<file path="config.mk">
export PLATFORM = ihp-sg13g2
export DESIGN_NAME = cpu_io_control
export DESIGN_NICKNAME = d
export VERILOG_FILES = /design/src/rtl/cpu_io_control.sv
export SDC_FILE = /design/constraint.sdc
export NUM_CORES = 1
export LEC_CHECK = 0
export BUFFER_PORTS_ARGS = -buffer_cell sg13g2_buf_2
export CAP_MARGIN = 25
export CORE_MARGIN = 20
export CORE_UTILIZATION = 36
export CTS_CLUSTER_DIAMETER = 60
export CTS_CLUSTER_SIZE = 7
export DETAILED_ROUTE_END_ITERATION = 16
export PLACE_DENSITY = 0.71
export SLEW_MARGIN = 25
export SYNTH_ARGS = -nofsm -noshare
export SYNTH_HDL_FRONTEND = slang
export SYNTH_SLANG_ARGS = --single-unit
</file>
<file path="constraint.sdc">
create_clock -name clk -period 2 [get_ports clk]
set_clock_uncertainty 0.1 [all_clocks]
set_input_delay 0.1 -clock clk [delete_from_list [all_inputs] [get_ports clk]]
set_output_delay 0.1 -clock clk [all_outputs]
set_load 0.03 [all_outputs]
</file>
<file path="src/rtl/cpu_io_control.sv">
// -----------------------------------------------------------------------------
// cpu_io_control
//   Bus-side companion of the CPU control state machine. Decodes cpu_state,
//   runs one external read or write transaction per begin state, captures
//   fetched instructions and loaded operands, and returns a one-cycle ready
//   pulse. A wait-state timeout aborts a transaction on a dead bus.
//
// Ports:
//   clk        in   clock, all logic on posedge
//   reset      in   synchronous, active-low reset
//   cpu_state  in   4-bit state from CPU control
//   pc         in   fetch address
//   data_addr  in   load/store address
//   store_data in   store write data
//   mem_rdata  in   bus read data, valid with mem_ack
//   mem_ack    in   bus completion strobe
//   mem_addr   out  registered bus address
//   mem_wdata  out  registered bus write data
//   mem_req    out  registered bus request
//   mem_we     out  registered write enable (1 = store)
//   ready      out  one-cycle completion pulse to CPU control
//   instr      out  last fetched instruction
//   load_data  out  last loaded operand
//   bus_err    out  sticky timeout flag
// -----------------------------------------------------------------------------
module cpu_io_control #(
    parameter int unsigned ADDR_W  = 16,
    parameter int unsigned DATA_W  = 16,
    parameter int unsigned TIMEOUT = 255,
    parameter int unsigned CNT_W   = 8
) (
    input  logic              clk,
    input  logic              reset,
    input  logic [3:0]        cpu_state,
    input  logic [ADDR_W-1:0] pc,
    input  logic [ADDR_W-1:0] data_addr,
    input  logic [DATA_W-1:0] store_data,
    input  logic [DATA_W-1:0] mem_rdata,
    input  logic              mem_ack,
    output logic [ADDR_W-1:0] mem_addr,
    output logic [DATA_W-1:0] mem_wdata,
    output logic              mem_req,
    output logic              mem_we,
    output logic              ready,
    output logic [DATA_W-1:0] instr,
    output logic [DATA_W-1:0] load_data,
    output logic              bus_err
);

    // CPU control state encoding
    typedef enum logic [3:0] {
        FETCH_BEGIN = 4'd0,
        FETCH_IO    = 4'd1,
        FETCH_END   = 4'd2,
        EXEC_BEGIN  = 4'd3,
        LOAD_BEGIN  = 4'd4,
        LOAD_IO     = 4'd5,
        LOAD_END    = 4'd6,
        CALC        = 4'd7,
        STORE_BEGIN = 4'd8,
        STORE_IO    = 4'd9
    } cpu_state_t;

    typedef enum logic [1:0] {IDLE, BUSY, DONE} state_t;
    typedef enum logic [1:0] {K_FETCH, K_LOAD, K_STORE} kind_t;

    localparam logic [CNT_W-1:0] TMO = CNT_W'(TIMEOUT);

    state_t            state, state_nxt;
    kind_t             kind, kind_nxt;
    logic [CNT_W-1:0]  cnt, cnt_nxt;
    logic              start;

    logic [ADDR_W-1:0] mem_addr_nxt;
    logic [DATA_W-1:0] mem_wdata_nxt;
    logic              mem_req_nxt;
    logic              mem_we_nxt;
    logic              ready_nxt;
    logic [DATA_W-1:0] instr_nxt;
    logic [DATA_W-1:0] load_data_nxt;
    logic              bus_err_nxt;

    // Only the three begin states open a transaction; everything else,
    // including io states and unused codes 10-15, is a no-op in IDLE.
    always_comb begin
        start = 1'b0;
        case (cpu_state)
            FETCH_BEGIN, LOAD_BEGIN, STORE_BEGIN: start = 1'b1;
            default:                              start = 1'b0;
        endcase
    end

    // State register; every output is a flop loaded from its *_nxt value.
    always_ff @(posedge clk) begin
        if (!reset) begin
            state     <= IDLE;
            kind      <= K_FETCH;
            cnt       <= '0;
            mem_addr  <= '0;
            mem_wdata <= '0;
            mem_req   <= 1'b0;
            mem_we    <= 1'b0;
            ready     <= 1'b0;
            instr     <= '0;
            load_data <= '0;
            bus_err   <= 1'b0;
        end else begin
            state     <= state_nxt;
            kind      <= kind_nxt;
            cnt       <= cnt_nxt;
            mem_addr  <= mem_addr_nxt;
            mem_wdata <= mem_wdata_nxt;
            mem_req   <= mem_req_nxt;
            mem_we    <= mem_we_nxt;
            ready     <= ready_nxt;
            instr     <= instr_nxt;
            load_data <= load_data_nxt;
            bus_err   <= bus_err_nxt;
        end
    end

    // Next-state logic
    always_comb begin
        state_nxt = state;
        case (state)
            IDLE:    if (start) state_nxt = BUSY;
            BUSY:    if (mem_ack || (cnt == TMO)) state_nxt = DONE;
            DONE:    state_nxt = IDLE;
            default: state_nxt = IDLE;
        endcase
    end

    // Output / datapath logic
    always_comb begin
        kind_nxt      = kind;
        cnt_nxt       = cnt;
        mem_addr_nxt  = mem_addr;
        mem_wdata_nxt = mem_wdata;
        mem_req_nxt   = mem_req;
        mem_we_nxt    = mem_we;
        ready_nxt     = 1'b0;
        instr_nxt     = instr;
        load_data_nxt = load_data;
        bus_err_nxt   = bus_err;

        case (state)
            IDLE: begin
                if (start) begin
                    cnt_nxt     = '0;
                    mem_req_nxt = 1'b1;
                    case (cpu_state)
                        FETCH_BEGIN: begin
                            kind_nxt     = K_FETCH;
                            mem_addr_nxt = pc;
                            mem_we_nxt   = 1'b0;
                        end
                        LOAD_BEGIN: begin
                            kind_nxt     = K_LOAD;
                            mem_addr_nxt = data_addr;
                            mem_we_nxt   = 1'b0;
                        end
                        default: begin
                            kind_nxt      = K_STORE;
                            mem_addr_nxt  = data_addr;
                            mem_wdata_nxt = store_data;
                            mem_we_nxt    = 1'b1;
                        end
                    endcase
                end
            end
            BUSY: begin
                // An ack on the final allowed cycle still completes normally.
                if (mem_ack) begin
                    mem_req_nxt = 1'b0;
                    mem_we_nxt  = 1'b0;
                    ready_nxt   = 1'b1;
                    if (kind == K_FETCH) instr_nxt     = mem_rdata;
                    if (kind == K_LOAD)  load_data_nxt = mem_rdata;
                end else if (cnt == TMO) begin
                    mem_req_nxt = 1'b0;
                    mem_we_nxt  = 1'b0;
                    ready_nxt   = 1'b1;
                    bus_err_nxt = 1'b1;
                    if (kind == K_FETCH) instr_nxt     = '0;
                    if (kind == K_LOAD)  load_data_nxt = '0;
                end else begin
                    cnt_nxt = cnt + 1'b1;
                end
            end
            default: ;
        endcase
    end

endmodule

</file>
After elaboration in Yosys (flattened, before gate mapping)
Index checks and enable logic that the tools add are counted.
{ "word_totals": {"ff_bits": 80, "word_cells": 68} }
{ "classes": {"addsub": 1, "n_eq_ne": 10, "mux": 27, "bitwise_logic": 2, "n_reduce_logical": 17} }
{ "ops": {"columns": ["operator", "n"], "rows": [
  ["$mux W16", 9],
  ["$mux W8", 3],
  ["$pmux W8 S2", 1],
  ["$reduce_and A3 Y1", 5],
  ["$add A8 B1 Y8 const B", 1],
  ["$eq A8 B8 Y1 const B", 1],
  ["$mux W1", 8],
  ["$ne A2 B2 Y1 const B", 4],
  ["$pmux W2 S2", 2],
  ["$reduce_and A2 Y1", 3],
  ["$eq A2 B1 Y1 const B", 2],
  ["$eq A4 B3 Y1 const B", 1],
  ["$eq A4 B4 Y1 const B", 1],
  ["$logic_not A2 Y1", 2],
  ["$logic_not A4 Y1", 1],
  ["$mux W2", 2],
  ["$pmux W1 S2", 2],
  ["$reduce_and A4 Y1", 1],
  ["$reduce_bool A2 Y1", 2],
  ["$ne A3 B3 Y1 const B", 1],
  ["$reduce_or A3 Y1", 1],
  ["$not A1 Y1", 2],
  ["$reduce_or A2 Y1", 1],
  ["$logic_or A1 B1 Y1", 1]
]} }

Depth between registers and ports, before layout
Gate-level depths: netlist of run 1.
{ "logic_depth": {"ltp_word": 5, "ltp_mapped": 6, "depth_no_buf": 4} }

Worst setup path before layout of run 1
OpenSTA, ideal clock, no wires.
{ "synth_timing": {"path_type": "reg2reg", "startpoint": "reg cnt[1]", "endpoint": "reg load_data[0]", "arrival_time_ps": 998, "slack_ps": 785, "stages_incl_launch_ff": 7, "n_path_buf": 2, "period_less_slack_ps": 1215, "path_cell_list": "dfrbpq_1 > nand4_1 > o21ai_1 > nand4_1 > buf_4 > buf_16 > mux2_1"} }
{ "synth_between": {"elab_chain_cells": 3} }
{ "synth_lines": {"columns": ["item", "line_no", "rtl"], "rows": [
  ["start: declaration", "71", "logic [CNT_W-1:0] cnt, cnt_nxt;"],
  ["start signal: assignment", "110", "cnt <= cnt_nxt;"],
  ["$eq A8 B8 Y1", "179", "end else if (cnt == TMO) begin"],
  ["$reduce_bool A2 Y1 (no line)", null, null],
  ["$reduce_and A3 Y1 (no line)", null, null],
  ["end signal: assignment", "117", "load_data <= load_data_nxt;"],
  ["end: declaration", "46", "output logic [DATA_W-1:0] load_data,"]
]} }
No other way between the ends.
A chain may end at the register's enable or synchronous reset.

Final worst setup path of run 1
{ "layout_timing": {"startpoint": "in cpu_state[2]", "endpoint": "reg mem_addr[5]"} }
{ "layout_between": {"elab_chain_cells": 4, "elab_cells_between_ends": 7} }
{ "layout_lines": {"columns": ["item", "line_no", "rtl"], "rows": [
  ["start: declaration", "34", "input logic [3:0] cpu_state,"],
  ["$eq A4 B3 Y1, or another cell as far along", "87", "case (cpu_state)"],
  ["$reduce_or A3 Y1", "87", null],
  ["$mux W1", "87", null],
  ["$reduce_and A2 Y1 (no line)", null, null],
  ["end signal: assignment", "111", "mem_addr <= mem_addr_nxt;"],
  ["end: declaration", "40", "output logic [ADDR_W-1:0] mem_addr,"]
]} }
Several ways; a longest one is shown, not always the timed one.

==> results.md, run 1 <==
* Worst skew pair latency at slightly below 0.3 ns
* Most common cell after layout, fill and taps aside: buf_2
* Register bit total from synthesis at 80
* Setup_tns at 0 ns
* Cell count after synthesis at 368
* Final WS setup at ~0.24 ns
* 1st-iter DRT viols at 129
* Required time worst endpoint at 2.07 ns
* Overflow after GRT at 0
* Clock transition at the registers of the reported paths at 0.03 ns
* Synth top area share at approximately 54%
* Buffers on Ports at about 140
* Die area at about 0.033 mm2
* Total setup buffers inserted after CTS at 0
* Final setup vio count at 0
* ANT nets after route at 0
* Run status: complete, but fails checks
* Max-Slew Margin vs Limit at a little under nine tenths
* GRT Total Usage at 6.91%
* Initial antenna violation count at 0
* Vias in the first global route at about 3.8k
* Die X at about 180 um
* Mapped Area at 0.00721 mm2
* Sw frac at about 16%
* Critical path launch point type: input port
* Fin crit share at 88.2%
* Compound-Gate Fraction of Synth Area at 5.39%
* CTS resizes at 0
* Cells taking the most area after synthesis: dfrbpq_1, mux2_1, and2_1
* Critical-path maximum fanout at 7
* Sequential share of the synthesized area at between 50% and 60%
* Multiplexer share of the synthesized area at approximately 16%
* Combinational power share at 7.9%
* Tap cells at 0
* Worst min-delay path category: in2reg
* Crit. End Element: register
* DR vias/cell at 5.17
* CTS tree: built
* Final wirelength at 16700 um
* Drt wl/cell at about 25 um
* Fin nets at roughly 750
* Worst vdd ir at between 4 and 5 mV
* Detailed placement HPWL at about 13000 um
* WHS Path Cells at 4
* Pwr dens at 395 mW/mm2
* Largest net degree at the start of global routing at 17
* Netlist cell types at 29
* Max-cap violations at 0
* Commonest non-fill, non-tap cells in the layout: buf_2, dfrbpq_1, tiehi
* Worst R2R Path Depth at 6
* Flop pwr share at 52.4%
* Hold Vio Cnt, Final at 0
* Worst-margin pin slew at 0.346 ns
* # IOs at between 100 and 150
* N_diodes at 0
* Worst Path Arrival at 1.83 ns
* Placer congestion estimate at between 0.5 and 0.6
* Post-route minimum period at ~1.8 ns
* Hold_buf cts at between 60 and 70
* Max Fclk at approximately 570 MHz
* Die Y at 181 um
* Hold_sp: pc[14]
* Clock Tree Buf Depth at 2
* First-pass GRT wire length at 25800 um
* Reg-to-reg critical path startpoint: cnt[1]$_SDFFE_PN0P_
* Simple-gate share of the synthesized area at about 19%
* Vias at 3485
* XOR/XNOR share of the synthesized area at 0%
* Synthesis Warnings at 1
* Leading area contributor after synthesis: dfrbpq_1
* Num rows at 36
* Layout Utilization at approximately 56%
* NetSw at ~0.66 mW
* Worst hold slack at between 0.009 and 0.01 ns
* Worst Hold Path EP: mem_addr[14]$_SDFFE_PN0P_
* Core Region at approximately 0.019 mm2
* Clock power frac at 39.7%
* Num CTS Buffers at 17
* CTS sink cnt at 80
* Internal at 3.59 mW
* Worst r2r dst: load_data[6]$_SDFFE_PN0P_
* H-tree depth at 4
* CTS root buf: buf_8
* Largest family of logic cells by synthesized area: simple AND/OR/NAND/NOR gates
* Starting Density at 37.5%
* Main flop type after synthesis: dfrbpq_1
* Share of layout cells above drive strength 1 at 24.5%
* Flop2flop setup slack at roughly 0.41 ns
* Pins over their fanout limit at 1
* Crit path kind: in2reg
* Leak at about 610 nW
* Drt drc at 0
* Final-report max-slew violation count at 0
* RSZ-0062 raised after global routing: no
* Pre-CTS setup slack at 0.431 ns
* Synthesis-to-finish area growth at 49.4%
* Filler Cell Count at 1035
* Mean area per synthesized cell at ~20 um2
* Initial DRT Pass Iterations at 5
* Failing checks: fanout limit
==> critical path: stages <==
cell           delay (ns)
dlygate4sd3_1        0.37
buf_2                0.10
nor4_2               0.30
buf_1                0.26
mux2_1               0.21
dlygate4sd3_1        0.39
nor2_1               0.07
nor3_1               0.04
==> per-stage QoR <==
stage / power (mW) / instances / instance area [um2]
after floorplan: 2.39 / 447 / 7780
after global placement: 2.50 / 596 / 9020
after detailed placement: 2.50 / 596 / 9020
after CTS: 4.29 / 674 / 10800
after global routing: 4.38 / 674 / 10800
final: 4.25 / 674 / 10800
==> layer usage <==
layer   global-route usage (%)  up-vias  wire length, um
Metal5                       0        -                0
Metal4                  0.0407        0              201
Metal3                    11.4       44             7640
Metal2                    16.8     1565             8830
Metal1                       -     1876                -
==> registers in the layout, indices dropped and copies added (netlist names) <==
| name | count |
|---|---|
| mem_we | 1 |
| mem_addr | 16 |
| cnt | 8 |
| load_data | 16 |
| state | 2 |
| kind | 2 |
| bus_err | 1 |
| ready | 1 |
| mem_req | 1 |
| instr | 16 |
| mem_wdata | 16 |
==> cell usage after synthesis (3+ instances only) <==
cell / count
and2_1: 50
a22oi_1: 3
o21ai_1: 11
a21oi_1: 25
nand3_1: 4
nor3_1: 22
mux2_1: 58
nor2_1: 26
buf_4: 3
nand2_1: 13
inv_1: 7
nand2b_1: 3
nand4_1: 4
and3_1: 16
buf_1: 19
mux2_2: 6
dfrbpq_1: 80
==> cell families (layout without fill, tap and decap cells) <==
kind of cell | Yosys count | after routing
and+or+nand+nor | 149 | 149
DFF | 80 | 80
muxes | 64 | 64
AOI/OAI and AO/OA | 41 | 41
buffers and inverters | 33 | 260
other | 1 | 80
==> worst max path at each step <==
| stage | start | endpoint | slack, ns |
|---|---|---|---|
| finish | cpu_state[2] | mem_addr[5]$_SDFFE_PN0P_ | 0.24 |
| global route | cpu_state[2] | mem_addr[5]$_SDFFE_PN0P_ | 0.15 |
| detailed placement | cnt[1]$_SDFFE_PN0P_ | load_data[6]$_SDFFE_PN0P_ | 0.43 |
| floorplan | cnt[1]$_SDFFE_PN0P_ | load_data[0]$_SDFFE_PN0P_ | 0.78 |
| CTS | cpu_state[2] | mem_addr[5]$_SDFFE_PN0P_ | 0.25 |
| global placement | cnt[3]$_SDFFE_PN0P_ | load_data[6]$_SDFFE_PN0P_ | 0.52 |
==> cell type report <==
| cell class | instances | area (um2) | share of cell area (%) |
|---|---|---|---|
| Sequential cell | 80 | 3920 | 36.4 |
| Clock buffer | 17 | 749 | 6.96 |
| Inverter | 7 | 38.1 | 0.354 |
| Tie cell | 80 | 581 | 5.39 |
| Timing Repair Buffer | 236 | 2520 | 23.4 |
| Multi-Input combinational cell | 254 | 2960 | 27.5 |
==> power by group through the flow <==
| stage | Combinational [mW] | Sequential, mW | Clock (mW) |
|---|---|---|---|
| floorplan | 0.120 | 2.27 | 0 |
| global placement | 0.250 | 2.25 | 0 |
| detailed placement | 0.255 | 2.25 | 0 |
| CTS | 0.330 | 2.23 | 1.73 |
| global route | 0.364 | 2.23 | 1.79 |
| finish | 0.334 | 2.23 | 1.69 |
No activity file was read; power rests on OpenSTA's default activity.
==> run 2, diff against run 1 <==
- ABC_AREA: unset -> 1
- clock period: 2 -> 1.7 ns (I/O delays scaled with it)
==> run 2 against run 1 <==
Effect of this change: the flow still finishes with violations (fanout limit); critical path depth up 2; non-clock buffer count is 17 higher; first-iteration DRC count increased by 52%; clock power rose by 19%; power grew 30%; sequential power rose by 25%; die area is 0.88% lower; final area about the same; synthesized cell count grew 25%; largest cell class unchanged; via count increased by 18%; area after synthesis shrank 1.1%.
==> results.md, run 2 <==
* Final WS setup at 0.0822 ns
* DR vias/cell at 5.30
* Die area at 0.0326 mm2
* Register bit total from synthesis at 80
* Core Region at between 0.015 and 0.02 mm2
* First-pass GRT wire length at 27900 um
* Sequential share of the synthesized area at 55.0%
* Clock transition at the registers of the reported paths at 0.03 ns
* Detailed placement HPWL at 13400 um
* Final-report max-slew violation count at 0
* Num CTS Buffers at 17
* Leak at 600 nW
* 1st-iter DRT viols at just under 200
* Critical-path maximum fanout at 8
* Clock power frac at a little over a third
* Die Y at 181 um
* Worst hold slack at ~0.014 ns
* Max-cap violations at 0
* Drt wl/cell at 23.7 um
* Synthesis-to-finish area growth at 51.0%
* # IOs at 139
* Clock Tree Buf Depth at 2
* N_diodes at 0
* Footprint of the multi-input gates at 0.00273 mm2
* Worst vdd ir at 7.11 mV
* Global route hottest layer: Metal2
* Pins over their fanout limit at 1
* Most common cell after layout, fill and taps aside: buf_2
* Max-Slew Margin vs Limit at 89.3%
* Mapped Area at a little over 0.007 mm2
* Max Fclk at 618 MHz
* Leading area contributor after synthesis: dfrbpq_1
* CTS sink cnt at 80
* Setup_tns at 0 ns
* Die X at around 180 um
* Required time worst endpoint at 1.78 ns
* Post-route minimum period at 1.62 ns
* Flop pwr share at 50.6%
* Cells taking the most area after synthesis: dfrbpq_1, nand2_1, o21ai_1
* FF+latch area at roughly 0.0039 mm2
* NetSw at between 1 and 1.5 mW
* Internal at 4.44 mW
* Vias in the first global route at 4120
* Pwr dens at 514 mW/mm2
* Starting Density at 37.4%
* Mean area per synthesized cell at 15.5 um2
* Vias at 4119
* Initial antenna violation count at 0
* Crit. End Element: register
* Drt drc at 0
* Filler Cell Count at 1037
* Commonest non-fill, non-tap cells in the layout: buf_2, dfrbpq_1, tiehi
* WHS Path Cells at 4
* Num rows at 36
* Synth top area share at 55.0%
* Placer congestion estimate at between 0.5 and 0.6
* Cell count after synthesis at 461
* Final Non-Filler Cells at 777
* Metal4 usage at 0.246%
* Worst Path Arrival at 1.70 ns
* Sw frac at 19.6%
* Main flop type after synthesis: dfrbpq_1
* CTS tree: built
* Failing checks: fanout limit
* Synthesis Warnings at 1
* Fin nets at 850
* Pre-CTS setup slack at 0.0267 ns
* Combinational power share at 13.1%
* Fin crit share at 95.2%
* Worst skew pair latency at 0.29 ns
* Final setup vio count at 0
* Largest net degree at the start of global routing at 17
* Worst-margin pin slew at 0.267 ns
* Tap cells at 0
* Crit path kind: reg2reg
* Metal2 global-route usage at 19.7%
* GRT Total Usage at 7.53%
* Buffers on Ports at 138
* H-tree depth at 4
* CTS root buf: buf_8
* Netlist cell types at 22
* Critical path launch point type: register
* Total Power at approximately 5.5 mW
* Worst min-delay path category: in2reg
* ANT nets after route at 0
* Hold Vio Cnt, Final at 0
* Final wirelength at approximately 18000 um
* Commonest cells post-synth: dfrbpq_1, nand2_1, o21ai_1, a21oi_1, inv_1
* Metal3 global-route usage at 11.2%
* Initial DRT Pass Iterations at 4
* Worst R2R Path Depth at 10
* Run status: complete, but fails checks
* Cell Count Post-Placement at 704
* Overflow after GRT at 0
* Share of layout cells above drive strength 1 at 22.4%
* Count leader, synth: dfrbpq_1
==> run 2: cell count changes in the layout (fill, tap and decap cells not counted), moves of 22 or more <==
cell / change
inv_1: +30
o21ai_1: +44
nand2_1: +60
buf_1: +22
nand4_1: +29
mux2_1: -58
and2_1: -47
nor2b_1: +36
==> run 2: per-stage QoR <==
| stage | area (um2) | utilization, % |
|---|---|---|
| floorplan | 7700 | - |
| global placement | 9120 | 47.8 |
| detailed placement | 9130 | 47.9 |
| CTS | 10700 | 56.1 |
| global route | 10800 | 56.4 |
| finish | 10800 | 56.4 |
==> run 2: metal layers <==
metal,up-vias,wire [um]
Metal2,1858,9920
Metal4,0,696
Metal5,-,0
Metal1,2138,-
Metal3,123,7810
==> run 2: worst max-delay path, stage by stage, from the launching register on <==
cell,delay (ns)
dfrbpq_1,0.21
nand3_1,0.18
nor3_2,0.17
nand4_1,0.14
buf_2,0.12
nand2_2,0.07
buf_2,0.13
buf_1,0.15
nand4_1,0.12
nand2_1,0.07
nor2_2,0.03
==> run 2: cell families (layout without fill, tap and decap cells) <==
family,Yosys count,count (layout),synth area share (%)
compound gates,102,102,13.0
buf+inv,70,307,6.60
flops,80,80,55.0
other cells,1,80,0.102
simple gates,208,208,25.3
==> run 2: cell type report <==
class,count,area share (%)
sequential,80,36.4
inverter,37,1.87
tie,80,5.40
multi-input combinational,310,25.4
clock buffer,17,6.97
timing repair buffer,253,23.9
==> run 2: what timing repair did <==
action,in CTS,in global routing
resized for setup,0,2
setup buffers,0,5
hold endpoints to repair,37,1
endpoints found under the setup margin,0,46
hold buffers,50,1
==> run 2: power by group through the flow <==
stage / logic, mW / clock network (mW) / registers (mW)
5_1_grt: 0.790 / 2.11 / 2.80
4_1_cts: 0.708 / 2.04 / 2.79
3_5_place_dp: 0.630 / 0 / 2.81
2_1_floorplan: 0.261 / 0 / 2.92
6_report: 0.726 / 2.01 / 2.79
3_3_place_gp: 0.613 / 0 / 2.81
==> run 2: final timing paths <==
check / start / endpoint / slack (ns)
max: cnt[0]$_SDFFE_PN0P_ / load_data[3]$_SDFFE_PN0P_ / 0.08
min reg2reg: cnt[7]$_SDFFE_PN0P_ / cnt[7]$_SDFFE_PN0P_ / 0.19
min: mem_ack / bus_err$_SDFFE_PN0P_ / 0.01
max reg2reg: cnt[0]$_SDFFE_PN0P_ / load_data[3]$_SDFFE_PN0P_ / 0.08
